==> src/rtl/cpu_fetch_pkg.sv <==
// Shared types and constants for the mox125 instruction-fetch sequencer.
// State encoding and fetch-address step size.
package cpu_fetch_pkg;

    typedef enum logic [2:0] {
        REDIRECT = 3'd0,
        ISSUE    = 3'd1,
        WAITACK  = 3'd2,
        PUSH     = 3'd3,
        DRAIN    = 3'd4
    } state_t;

    localparam logic [31:0] WORD_INC = 32'd4;

endpackage

==> src/rtl/cpu_fetch_ctrl_if.sv <==
// Instruction-bus and instruction-FIFO bundle of the fetch sequencer.
// master = cpu_fetch_ctrl, slave = bus/FIFO side.
interface cpu_fetch_ctrl_if;

    logic [31:0] wb_adr_o;
    logic        wb_cyc_o;
    logic        wb_stb_o;
    logic [31:0] wb_dat_i;
    logic        wb_ack_i;
    logic        ififo_full_i;
    logic        ififo_rst_o;
    logic        ififo_we_o;
    logic [31:0] ififo_data_o;
    logic        ififo_newpc_o;
    logic [31:0] ififo_pc_o;

    modport master (
        output wb_adr_o, wb_cyc_o, wb_stb_o,
        output ififo_rst_o, ififo_we_o, ififo_data_o,
        output ififo_newpc_o, ififo_pc_o,
        input  wb_dat_i, wb_ack_i, ififo_full_i
    );

    modport slave (
        input  wb_adr_o, wb_cyc_o, wb_stb_o,
        input  ififo_rst_o, ififo_we_o, ififo_data_o,
        input  ififo_newpc_o, ififo_pc_o,
        output wb_dat_i, wb_ack_i, ififo_full_i
    );

endinterface

==> src/rtl/fetch_realign.sv <==
// Halfword realignment for fetches that start at an odd-halfword target.
// Keeps the low half of the previous word and splices it ahead of the next.
module fetch_realign (
    input  logic        clk_i,
    input  logic        rst_i,
    input  logic        align,
    input  logic        load,
    input  logic [31:0] dat,
    output logic [31:0] data
);

    logic [15:0] hold;

    always_ff @(posedge clk_i or negedge rst_i) begin
        if (!rst_i) begin
            hold <= '0;
        end else if (load && align) begin
            hold <= dat[15:0];
        end
    end

    assign data = align ? {hold, dat[31:16]} : dat;

endmodule

==> src/rtl/cpu_fetch_ctrl.sv <==
// Instruction-fetch sequencer: one outstanding Wishbone read at a time,
// words pushed into cpu_ififo, with boot and branch redirects.
module cpu_fetch_ctrl
    import cpu_fetch_pkg::*;
#(
    parameter logic [31:0] BOOT_ADDRESS = 32'h0000_1000
) (
    input  logic             clk_i,
    input  logic             rst_i,
    input  logic             branch_p_i,
    input  logic [31:0]      branch_target_i,
    input  logic             stall_i,
    cpu_fetch_ctrl_if.master bus
);

    state_t      state;
    logic [31:0] fetch_adr;
    logic [31:1] pend_target;
    logic        pend;
    logic        align;
    logic        first;
    logic [31:0] rdata;
    logic        load;
    logic        can_issue;
    logic        unused_tgt0;

    assign unused_tgt0 = branch_target_i[0];
    assign can_issue   = !bus.ififo_full_i && !stall_i;
    assign load        = (state == WAITACK) && bus.wb_ack_i && !branch_p_i;

    fetch_realign u_realign (
        .clk_i (clk_i),
        .rst_i (rst_i),
        .align (align),
        .load  (load),
        .dat   (bus.wb_dat_i),
        .data  (rdata)
    );

    always_ff @(posedge clk_i or negedge rst_i) begin
        if (!rst_i) begin
            state             <= REDIRECT;
            fetch_adr         <= BOOT_ADDRESS;
            pend_target       <= BOOT_ADDRESS[31:1];
            pend              <= 1'b0;
            align             <= 1'b0;
            first             <= 1'b0;
            bus.wb_adr_o      <= BOOT_ADDRESS;
            bus.wb_cyc_o      <= 1'b0;
            bus.wb_stb_o      <= 1'b0;
            bus.ififo_rst_o   <= 1'b0;
            bus.ififo_we_o    <= 1'b0;
            bus.ififo_data_o  <= '0;
            bus.ififo_newpc_o <= 1'b0;
            bus.ififo_pc_o    <= BOOT_ADDRESS;
        end else begin
            // latest branch wins until the redirect consumes it
            if (branch_p_i) begin
                pend        <= 1'b1;
                pend_target <= branch_target_i[31:1];
            end

            if (bus.ififo_rst_o) begin
                bus.ififo_rst_o   <= 1'b0;
                bus.ififo_newpc_o <= 1'b1;
            end else if (bus.ififo_newpc_o && !stall_i) begin
                bus.ififo_newpc_o <= 1'b0;
            end

            case (state)
                REDIRECT: begin
                    if (!branch_p_i) begin
                        bus.ififo_rst_o   <= 1'b1;
                        bus.ififo_newpc_o <= 1'b0;
                        bus.ififo_pc_o    <= {pend_target, 1'b0};
                        fetch_adr         <= {pend_target[31:2], 2'b00};
                        align             <= pend_target[1];
                        first             <= pend_target[1];
                        pend              <= 1'b0;
                        state             <= ISSUE;
                    end
                end
                ISSUE: begin
                    if (branch_p_i || pend) begin
                        state <= REDIRECT;
                    end else if (can_issue) begin
                        bus.wb_cyc_o <= 1'b1;
                        bus.wb_stb_o <= 1'b1;
                        bus.wb_adr_o <= fetch_adr;
                        state        <= WAITACK;
                    end
                end
                WAITACK: begin
                    if (bus.wb_ack_i) begin
                        bus.wb_cyc_o <= 1'b0;
                        bus.wb_stb_o <= 1'b0;
                        fetch_adr    <= fetch_adr + WORD_INC;
                        if (branch_p_i) begin
                            state <= REDIRECT;
                        end else if (align && first) begin
                            first <= 1'b0;
                            state <= ISSUE;
                        end else begin
                            bus.ififo_we_o   <= 1'b1;
                            bus.ififo_data_o <= rdata;
                            state            <= PUSH;
                        end
                    end else if (branch_p_i) begin
                        state <= DRAIN;
                    end
                end
                PUSH: begin
                    if (branch_p_i) begin
                        bus.ififo_we_o <= 1'b0;
                        state          <= REDIRECT;
                    end else if (!stall_i) begin
                        // write retires this edge; chain straight into the next read
                        bus.ififo_we_o <= 1'b0;
                        if (!bus.ififo_full_i) begin
                            bus.wb_cyc_o <= 1'b1;
                            bus.wb_stb_o <= 1'b1;
                            bus.wb_adr_o <= fetch_adr;
                            state        <= WAITACK;
                        end else begin
                            state <= ISSUE;
                        end
                    end
                end
                DRAIN: begin
                    if (bus.wb_ack_i) begin
                        bus.wb_cyc_o <= 1'b0;
                        bus.wb_stb_o <= 1'b0;
                        state        <= REDIRECT;
                    end
                end
                default: state <= REDIRECT;
            endcase
        end
    end

endmodule

==> src/flat_wrapper.sv <==
// flat-port wrapper written by rule: the top's interface ports become plain ports
module cpu_fetch_ctrl_flat import cpu_fetch_pkg::*;
#(
    parameter logic [31:0] BOOT_ADDRESS = 32'h0000_1000
)
  (clk_i, rst_i, branch_p_i, branch_target_i, stall_i, bus_wb_adr_o, bus_wb_cyc_o, bus_wb_stb_o, bus_ififo_rst_o, bus_ififo_we_o, bus_ififo_data_o, bus_ififo_newpc_o, bus_ififo_pc_o, bus_wb_dat_i, bus_wb_ack_i, bus_ififo_full_i);
  cpu_fetch_ctrl_if bus_i ();
  input  logic clk_i;
  input  logic rst_i;
  input  logic branch_p_i;
  input  logic [31:0] branch_target_i;
  input  logic stall_i;
  output wire logic [$bits(bus_i.wb_adr_o)-1:0] bus_wb_adr_o;
  output wire logic [$bits(bus_i.wb_cyc_o)-1:0] bus_wb_cyc_o;
  output wire logic [$bits(bus_i.wb_stb_o)-1:0] bus_wb_stb_o;
  output wire logic [$bits(bus_i.ififo_rst_o)-1:0] bus_ififo_rst_o;
  output wire logic [$bits(bus_i.ififo_we_o)-1:0] bus_ififo_we_o;
  output wire logic [$bits(bus_i.ififo_data_o)-1:0] bus_ififo_data_o;
  output wire logic [$bits(bus_i.ififo_newpc_o)-1:0] bus_ififo_newpc_o;
  output wire logic [$bits(bus_i.ififo_pc_o)-1:0] bus_ififo_pc_o;
  input wire logic [$bits(bus_i.wb_dat_i)-1:0] bus_wb_dat_i;
  input wire logic [$bits(bus_i.wb_ack_i)-1:0] bus_wb_ack_i;
  input wire logic [$bits(bus_i.ififo_full_i)-1:0] bus_ififo_full_i;
  assign bus_wb_adr_o = bus_i.wb_adr_o;
  assign bus_wb_cyc_o = bus_i.wb_cyc_o;
  assign bus_wb_stb_o = bus_i.wb_stb_o;
  assign bus_ififo_rst_o = bus_i.ififo_rst_o;
  assign bus_ififo_we_o = bus_i.ififo_we_o;
  assign bus_ififo_data_o = bus_i.ififo_data_o;
  assign bus_ififo_newpc_o = bus_i.ififo_newpc_o;
  assign bus_ififo_pc_o = bus_i.ififo_pc_o;
  assign bus_i.wb_dat_i = bus_wb_dat_i;
  assign bus_i.wb_ack_i = bus_wb_ack_i;
  assign bus_i.ififo_full_i = bus_ififo_full_i;
  cpu_fetch_ctrl #(.BOOT_ADDRESS(BOOT_ADDRESS)) u_core (.clk_i(clk_i), .rst_i(rst_i), .branch_p_i(branch_p_i), .branch_target_i(branch_target_i), .stall_i(stall_i), .bus(bus_i));
endmodule
==> config.mk <==
export PLATFORM = asap7
export DESIGN_NAME = cpu_fetch_ctrl_flat
export DESIGN_NICKNAME = d
export VERILOG_FILES = /design/src/rtl/cpu_fetch_pkg.sv /design/src/rtl/cpu_fetch_ctrl_if.sv /design/src/rtl/fetch_realign.sv /design/src/rtl/cpu_fetch_ctrl.sv /design/src/flat_wrapper.sv
export SDC_FILE = /design/constraint.sdc
export NUM_CORES = 1
export LEC_CHECK = 0
export BUFFER_PORTS_ARGS = -buffer_cell BUFx4_ASAP7_75t_R
export CORE_MARGIN = 2.5
export CORE_UTILIZATION = 52
export CORNER = BC
export DETAILED_ROUTE_END_ITERATION = 16
export GPL_ROUTABILITY_DRIVEN = 0
export PLACE_DENSITY = 0.9
export REMOVE_ABC_BUFFERS = 1
export SETUP_SLACK_MARGIN = 15.0
export SYNTH_ARGS = -nofsm -noshare
export SYNTH_HDL_FRONTEND = slang
export SYNTH_SLANG_ARGS = --single-unit
export TNS_END_PERCENT = 100
==> constraint.sdc <==
# times in ps, capacitances in fF
create_clock -name clk_i -period 200 [get_ports clk_i]
set_input_delay 10 -clock clk_i [delete_from_list [all_inputs] [get_ports clk_i]]
set_output_delay 10 -clock clk_i [all_outputs]
set_load 1 [all_outputs]
==> results of run 1 <==
## per-stage QoR
stage / area, um2 / total power [W] / setup slack [ps] / util / hold slack (ps)
floorplan: 135 / 0.00462 / -181 / - / -15.8
global route: 202 / 0.00824 / -26.0 / 0.811 / -0.0220
detailed placement: 164 / 0.00600 / -20.3 / 0.659 / 28.7
CTS: 194 / 0.00764 / -15.8 / 0.782 / 0.00266
global placement: 164 / 0.00594 / -18.3 / 0.659 / 28.1
finish: 202 / 0.00806 / -25.1 / 0.811 / 2.35
## synth_stat cells
library cell	count
DFFASRHQNx1	179
INVx1	143
NAND2x1	96
OA21x2	77
BUFx2	64
AO21x1	58
AOI21x1	55
OA211x2	43
NOR2x1	41
OR3x1	35
OR4x1	24
AND2x2	19
OR2x2	12
OR5x1	11
AO22x1	10
OAI22x1	8
OAI21x1	6
AND3x1	5
AOI22x1	5
AO32x1	4
BUFx6f	3
NOR3x1	3
OA22x2	3
AND4x1	2
AOI211x1	2
BUFx3	2
NAND3x1	2
AO221x1	1
BUFx4f	1
OR3x2	1
OR4x2	1
TIEHIx1	1
TIELOx1	1
## cell families after synthesis
| logic type | count (synthesis) |
|---|---|
| AOI/OAI and AO/OA | 272 |
| DFF | 179 |
| buffers and inverters | 213 |
| other | 2 |
| and+or+nand+nor | 252 |
## routing by layer
metal	track usage	routed length, um	vias to the layer above
M6	0	1	0
M2	0.216	1230	6564
M1	-	-	4201
M7	0	0	-
M3	0.236	2370	1499
M5	0.0198	147	6
M4	0.0451	773	165
## registers in the layout, summed over array words and instances, names as in the netlist
signal / cells
u_core.pend_target: 31
u_core.bus.ififo_data_o: 32
u_core.bus.wb_adr_o: 30
u_core.bus.ififo_rst_o: 1
u_core.bus.ififo_pc_o: 31
u_core.bus.wb_cyc_o: 1
u_core.first: 1
u_core.u_realign.hold: 16
u_core.pend: 1
u_core.bus.ififo_newpc_o: 1
u_core.bus.ififo_we_o: 1
u_core.state: 3
u_core.fetch_adr: 30
## worst min path at each step
stage                          start  slack, ps  cells after the start                                      to
global route        bus_wb_dat_i[18]      -0.02                      6  u_core.bus.ififo_data_o[2]$_DFFE_PN0P_
global placement               rst_i         28                      1     u_core.bus.wb_adr_o[30]$_DFFE_PN0P_
finish              bus_wb_dat_i[24]          2                      6  u_core.bus.ififo_data_o[8]$_DFFE_PN0P_
detailed placement             rst_i         29                      1     u_core.bus.wb_adr_o[30]$_DFFE_PN0P_
CTS                 bus_wb_dat_i[11]      0.003                      5   u_core.u_realign.hold[11]$_DFFE_PN0P_
floorplan                      rst_i        -16                      0   u_core.bus.ififo_pc_o[12]$_DFFE_PN1P_
## power groups by stage
stage | combinational, W | sequential, W | clock [W]
after floorplan | 0.00190 | 0.00272 | 0
after global placement | 0.00336 | 0.00258 | 0
after detailed placement | 0.00341 | 0.00260 | 0
after CTS | 0.00388 | 0.00259 | 0.00117
after global routing | 0.00438 | 0.00264 | 0.00122
final | 0.00425 | 0.00262 | 0.00119
## worst reg2reg max path, stage delays in order (launching register included)
cell,delay (ps)
DFFASRHQNx1,46
BUFx3,19
OR4x2,39
OR4x2,41
BUFx3,19
OR3x1,20
AO21x1,16
AO22x1,20
## timing repair
item | in CTS | in global routing
hold endpoints to repair | 198 | 6
pin swaps | 42 | 31
gates cloned | 9 | 12
hold buffers | 221 | 6
resized for setup | 81 | 68
endpoints found under the setup margin | 130 | 129
setup buffers | 25 | 23
## final cells by class
| type | count | share of cell area |
|---|---|---|
| flip-flops and latches | 179 | 0.336 |
| multi-input cells | 525 | 0.280 |
| repair buffers | 543 | 0.260 |
| tie cells | 182 | 0.0395 |
| inverters | 143 | 0.0314 |
| clock inverters | 15 | 0.0189 |
| well taps | 116 | 0.0168 |
| clock buffers | 17 | 0.0167 |
==> impl_metrics.tcl, run 1 <==
set metrics [dict create \
    grt_usage 0.107 \
    synthAdderAreaFrac 0 \
    hold_path.class "input pin to flip-flop" \
    drt_iter0_drc 462 \
    vias_per_cell 7.23 \
    die_w_um 21.0 \
    fmax_ghz 4.44 \
    synth_comb_area_leader "compound AO/OA/AOI/OAI gates" \
    synth_cells 918 \
    hpwl_mm 2.47 \
    finalMaxSlewViolations 0 \
    path_depth 7 \
    worstPathArrival_ps 284 \
    internal_power_w 0.00506 \
    core.rowCount 58 \
    syn_area_um2 132 \
    synth_top_area_frac 0.512 \
    nFillCells 763 \
    ir_drop_v 0.0167 \
    yosys.area.top_type "DFFASRHQNx1" \
    crit_path_start_kind "flip-flop" \
    cp_num_buf_inv 2 \
    final_nets 1661 \
    syn2layout_area_growth_pct 52.3 \
    syn_area_per_cell_um2 0.144 \
    drive_above_1_share 0.498 \
    p_per_area_nw_per_um2 40000 \
    final.period_utilization 1.13 \
    cts_buffers 17 \
    hold_viol_final 0 \
    diodes 0 \
    synth-compound-area-share 0.224 \
    cp_slowest_cell "DFFASRHQNx1" \
    multi_input_area_um2 56.5 \
    net-switching-power_w 0.00300 \
    endpoint_kind "flip-flop" \
    tightest_slew_ps 177 \
    synth_seq_cells 179 \
    start_util 0.533 \
    required_ps 259 \
    synthSimpleGateAreaFrac 0.175 \
    ys_warn_count 1 \
    ys_seq_area_frac 0.512 \
    finalSetupViolations 45 \
    p_sw_frac 0.373 \
    ant_nets 0 \
    violations "setup timing" \
    cts-htree-levels 4 \
    vias 12400 \
    r2r_setup_slack_ps -25 \
    setup_tns_ps -337 \
    fp.dieArea_um2 439 \
    status "finished, violations left" \
    grt_pass1_wl_mm 5.99 \
    p_clk_frac 0.147 \
    crit_chain "BUFx3 > OR4x2 > OR4x2 > BUFx3 > OR3x1 > AO21x1 > AO22x1" \
    ff_latch_area_um2 67.9 \
    die_height_um 21.0 \
    crit_start "u_core.fetch_adr[2]$_DFFE_PN0P_" \
    period_minus_slack_ps 225 \
    relSlewSlack 0.448 \
    grt_pass1_vias 10800 \
    max_stage_delay_ps 46 \
    worstPathMaxFanout 6 \
    ios 171 \
    core_um2 249 \
    tritoncts "done" \
    routed_wirelength_mm 4.52 \
    avgRoutedWirePerCell_um 2.63 \
    crit_family "simple AND/OR/NAND/NOR gates" \
    cts.path.max_buffers 2 \
    gr-total-overflow 0 \
    p_leak_nw 117 \
    final_cells 1720 \
    pwr-share-comb 0.528 \
    port_buffers 166 \
    rr_endpoint "u_core.fetch_adr[24]$_DFFE_PN0P_" \
    cts-root-buf "BUFx4" \
    path_clk_slew_ps 15 \
    r2r-start "u_core.fetch_adr[2]$_DFFE_PN0P_" \
    r2r_cells 7 \
    grt_max_degree 53 \
    dr.pass1.iters 4 \
    final_cell_mix "BUFx2, DFFASRHQNx1, TIEHIx1, BUFx4, INVx1" \
    layout_setup_ws_ps -25.1 \
    crit_type "flip-flop to flip-flop" \
    drcViolationCount 0 \
    final_common_cell "BUFx2" \
    power_frac_seq 0.325 \
    placedCellCount 1392 \
    fin_skew_ps 5.94 \
    rsz0062_at_grt "true" \
    yosys-top-cells-area "DFFASRHQNx1, NAND2x1, OA21x2" \
    cap_violations 0 \
    synth_xor_area_frac 0 \
    yosysUniqueCellTypes 33 \
    cts.sinks 179 \
    clk_latency_ps 67 \
    crit_end "u_core.fetch_adr[24]$_DFFE_PN0P_" \
]
Note: power is estimated with default switching activity, not from simulation.
==> inputs of run 2 (changes only) <==
--- a/config.mk
+++ b/config.mk
@@ -6,13 +6,15 @@
 export NUM_CORES = 1
 export LEC_CHECK = 0
 export BUFFER_PORTS_ARGS = -buffer_cell BUFx4_ASAP7_75t_R
+export CELL_PAD_IN_SITES_DETAIL_PLACEMENT = 1
+export CELL_PAD_IN_SITES_GLOBAL_PLACEMENT = 2
 export CORE_MARGIN = 2.5
-export CORE_UTILIZATION = 52
+export CORE_UTILIZATION = 35
 export CORNER = BC
 export DETAILED_ROUTE_END_ITERATION = 16
 export GPL_ROUTABILITY_DRIVEN = 0
 export PLACE_DENSITY = 0.9
-export REMOVE_ABC_BUFFERS = 1
+export RECOVER_POWER = 25
 export SETUP_SLACK_MARGIN = 15.0
 export SYNTH_ARGS = -nofsm -noshare
 export SYNTH_HDL_FRONTEND = slang
==> run 2 against run 1 <==
Effect of this change: the flow still finishes with violations (setup timing); worst hold slack improved by 2.4 ps; highest routed layer is now M5; die area grew 36%; routed wire length rose by 0.40%; via count down 5.5%.
==> impl_metrics.tcl, run 2 (same netlist as run 1, synthesis figures left out) <==
set metrics [dict create \
    core_um2 372 \
    grt_pass1_wl_mm 6.58 \
    finalMaxSlewViolations 0 \
    drive_above_1_share 0.502 \
    finish.utilization 0.541 \
    gr-total-overflow 0 \
    r2r_cells 6 \
    hold_depth 6 \
    violations "setup timing" \
    clk_latency_ps 67 \
    hold_path.class "input pin to flip-flop" \
    port_buffers 166 \
    drcViolationCount 0 \
    path_clk_slew_ps 15 \
    r2r_setup_slack_ps -17 \
    pwr-share-comb 0.519 \
    cts_buffers 17 \
    endpoint_kind "flip-flop" \
    top_register "u_core.bus.ififo_data_o" \
    vias 11800 \
    rsz0062_at_grt "true" \
    cts-htree-levels 4 \
    fmax_ghz 4.60 \
    cts-root-buf "BUFx4" \
    drt_iter0_drc 230 \
    rr_endpoint "u_core.fetch_adr[26]$_DFFE_PN0P_" \
    nFillCells 2577 \
    internal_power_w 0.00506 \
    relSlewSlack 0.572 \
    p_sw_frac 0.361 \
    power_frac_seq 0.331 \
    tritoncts "done" \
    min-delay-start "bus_wb_dat_i[25]" \
    crit_path_start_kind "flip-flop" \
    required_ps 260 \
    largest_register_ff_count 32 \
    period_minus_slack_ps 217 \
    tightest_slew_ps 137 \
    p_per_area_nw_per_um2 39400 \
    ir_drop_v 0.0123 \
    ios 171 \
    ant_nets 0 \
    worstPathArrival_ps 277 \
    crit_type "flip-flop to flip-flop" \
    reg.largest.list "u_core.bus.ififo_data_o x32, u_core.bus.ififo_pc_o x31, u_core.pend_target x31" \
    status "finished, violations left" \
    core.rowCount 71 \
    hpwl_mm 2.72 \
    routed_wirelength_mm 4.54 \
    grt_usage 0.0887 \
    final_nets 1686 \
    net-switching-power_w 0.00286 \
    placed_area_um2 164 \
    fp.dieArea_um2 598 \
    layout_setup_ws_ps -17.5 \
    final_cell_mix "BUFx2, DFFASRHQNx1, TIEHIx1, BUFx4, INVx1" \
    r2r-start "u_core.fetch_adr[2]$_DFFE_PN0P_" \
    worstPathMaxFanout 10 \
    cts.sinks 179 \
    grt_pass1_vias 11200 \
    start_util 0.356 \
    fin_skew_ps 4.75 \
    avgRoutedWirePerCell_um 2.56 \
    p_clk_frac 0.150 \
    grt_max_degree 58 \
    placedCellCount 1415 \
    final_cells 1771 \
    multi_input_area_um2 56.8 \
    die_height_um 24.5 \
    cap_violations 0 \
    final_common_cell "BUFx2" \
    final.period_utilization 1.09 \
    diodes 0 \
    finalSetupViolations 22 \
    whs_endpoint "u_core.bus.ififo_data_o[9]$_DFFE_PN0P_" \
    p_leak_nw 117 \
    ff_latch_area_um2 67.9 \
    design_area_um2 201 \
    hold_viol_final 0 \
    dr.pass1.iters 4 \
    die_w_um 24.5 \
    syn2layout_area_growth_pct 51.9 \
    vias_per_cell 6.64 \
    cts.path.max_buffers 2 \
]
==> run 2: changes by cell type in the layout (fill, tap and decap cells not counted), sizes merged <==
cell     delta
BUF        +26
CKINVDC     -9
INV         +7
NAND2       +1
==> run 2: area by class of cell <==
class | instances | share of cell area
Timing Repair Buffer | 566 | 0.261
Tap cell | 142 | 0.0206
Inverter | 143 | 0.0316
Timing Repair inverter | 1 | 0.000435
Sequential cell | 179 | 0.337
Tie cell | 182 | 0.0396
Multi-Input combinational cell | 526 | 0.282
Clock buffer | 20 | 0.0202
Clock inverter | 12 | 0.00667
==> run 2: worst max path at each step <==
| stage | slack [ps] | from | to | depth (start not counted) |
|---|---|---|---|---|
| 2_1_floorplan | -24 | u_core.fetch_adr[18]$_DFFE_PN0P_ | u_core.fetch_adr[26]$_DFFE_PN0P_ | 7 |
| 3_3_place_gp | -23 | u_core.fetch_adr[5]$_DFFE_PN0P_ | u_core.fetch_adr[26]$_DFFE_PN0P_ | 6 |
| 3_5_place_dp | -26 | u_core.fetch_adr[5]$_DFFE_PN0P_ | u_core.fetch_adr[26]$_DFFE_PN0P_ | 6 |
| 4_1_cts | -12 | u_core.fetch_adr[2]$_DFFE_PN0P_ | u_core.fetch_adr[26]$_DFFE_PN0P_ | 6 |
| 5_1_grt | -19 | u_core.fetch_adr[6]$_DFFE_PN0P_ | u_core.fetch_adr[26]$_DFFE_PN0P_ | 6 |
| 6_report | -17 | u_core.fetch_adr[2]$_DFFE_PN0P_ | u_core.fetch_adr[26]$_DFFE_PN0P_ | 6 |
==> run 2: repair_timing <==
item / CTS / global route
pin swaps: 41 / 33
resized for setup: 67 / 89
endpoints found under the setup margin: 117 / 133
setup buffers: 29 / 17
hold buffers: 254 / 2
endpoints found under the hold margin: 195 / 3
gates cloned: 10 / 13
==> run 2: critical path, stage by stage (launching register included) <==
cell and delay, ps:
DFFASRHQNx1 43, OR5x1 39, OR3x2 29, OR3x1 24
BUFx6f 17, OR5x1 32, OA211x2 26
==> run 2: per-layer routing <==
layer | routed length, um | share of wire | vias up | global-route usage
M7 | 0 | 0 | - | 0
M6 | 0 | 0 | 0 | 0
M5 | 185 | 0.041 | 0 | 0.0275
M4 | 446 | 0.098 | 146 | 0.0305
M3 | 2300 | 0.51 | 743 | 0.186
M2 | 1600 | 0.35 | 6614 | 0.187
M1 | - | - | 4251 | -
==> run 2: per-stage QoR <==
stage	setup WS, ps	setup TNS (ps)	power (W)	hold WS (ps)
CTS	-12.3	-90.6	0.00759	0.0930
detailed placement	-26.3	-119	0.00599	26.5
global route	-19.1	-285	0.00819	-0.413
floorplan	-24.2	-102	0.00478	-15.8
global placement	-23.0	-91.4	0.00595	25.4
finish	-17.5	-187	0.00792	4.76
==> run 2: power groups by stage <==
stage / sequential, W / clock (W) / combinational, W
after floorplan: 0.00259 / 0 / 0.00219
after global placement: 0.00260 / 0 / 0.00335
after detailed placement: 0.00261 / 0 / 0.00338
after CTS: 0.00260 / 0.00119 / 0.00380
after global routing: 0.00265 / 0.00124 / 0.00430
final: 0.00262 / 0.00119 / 0.00411
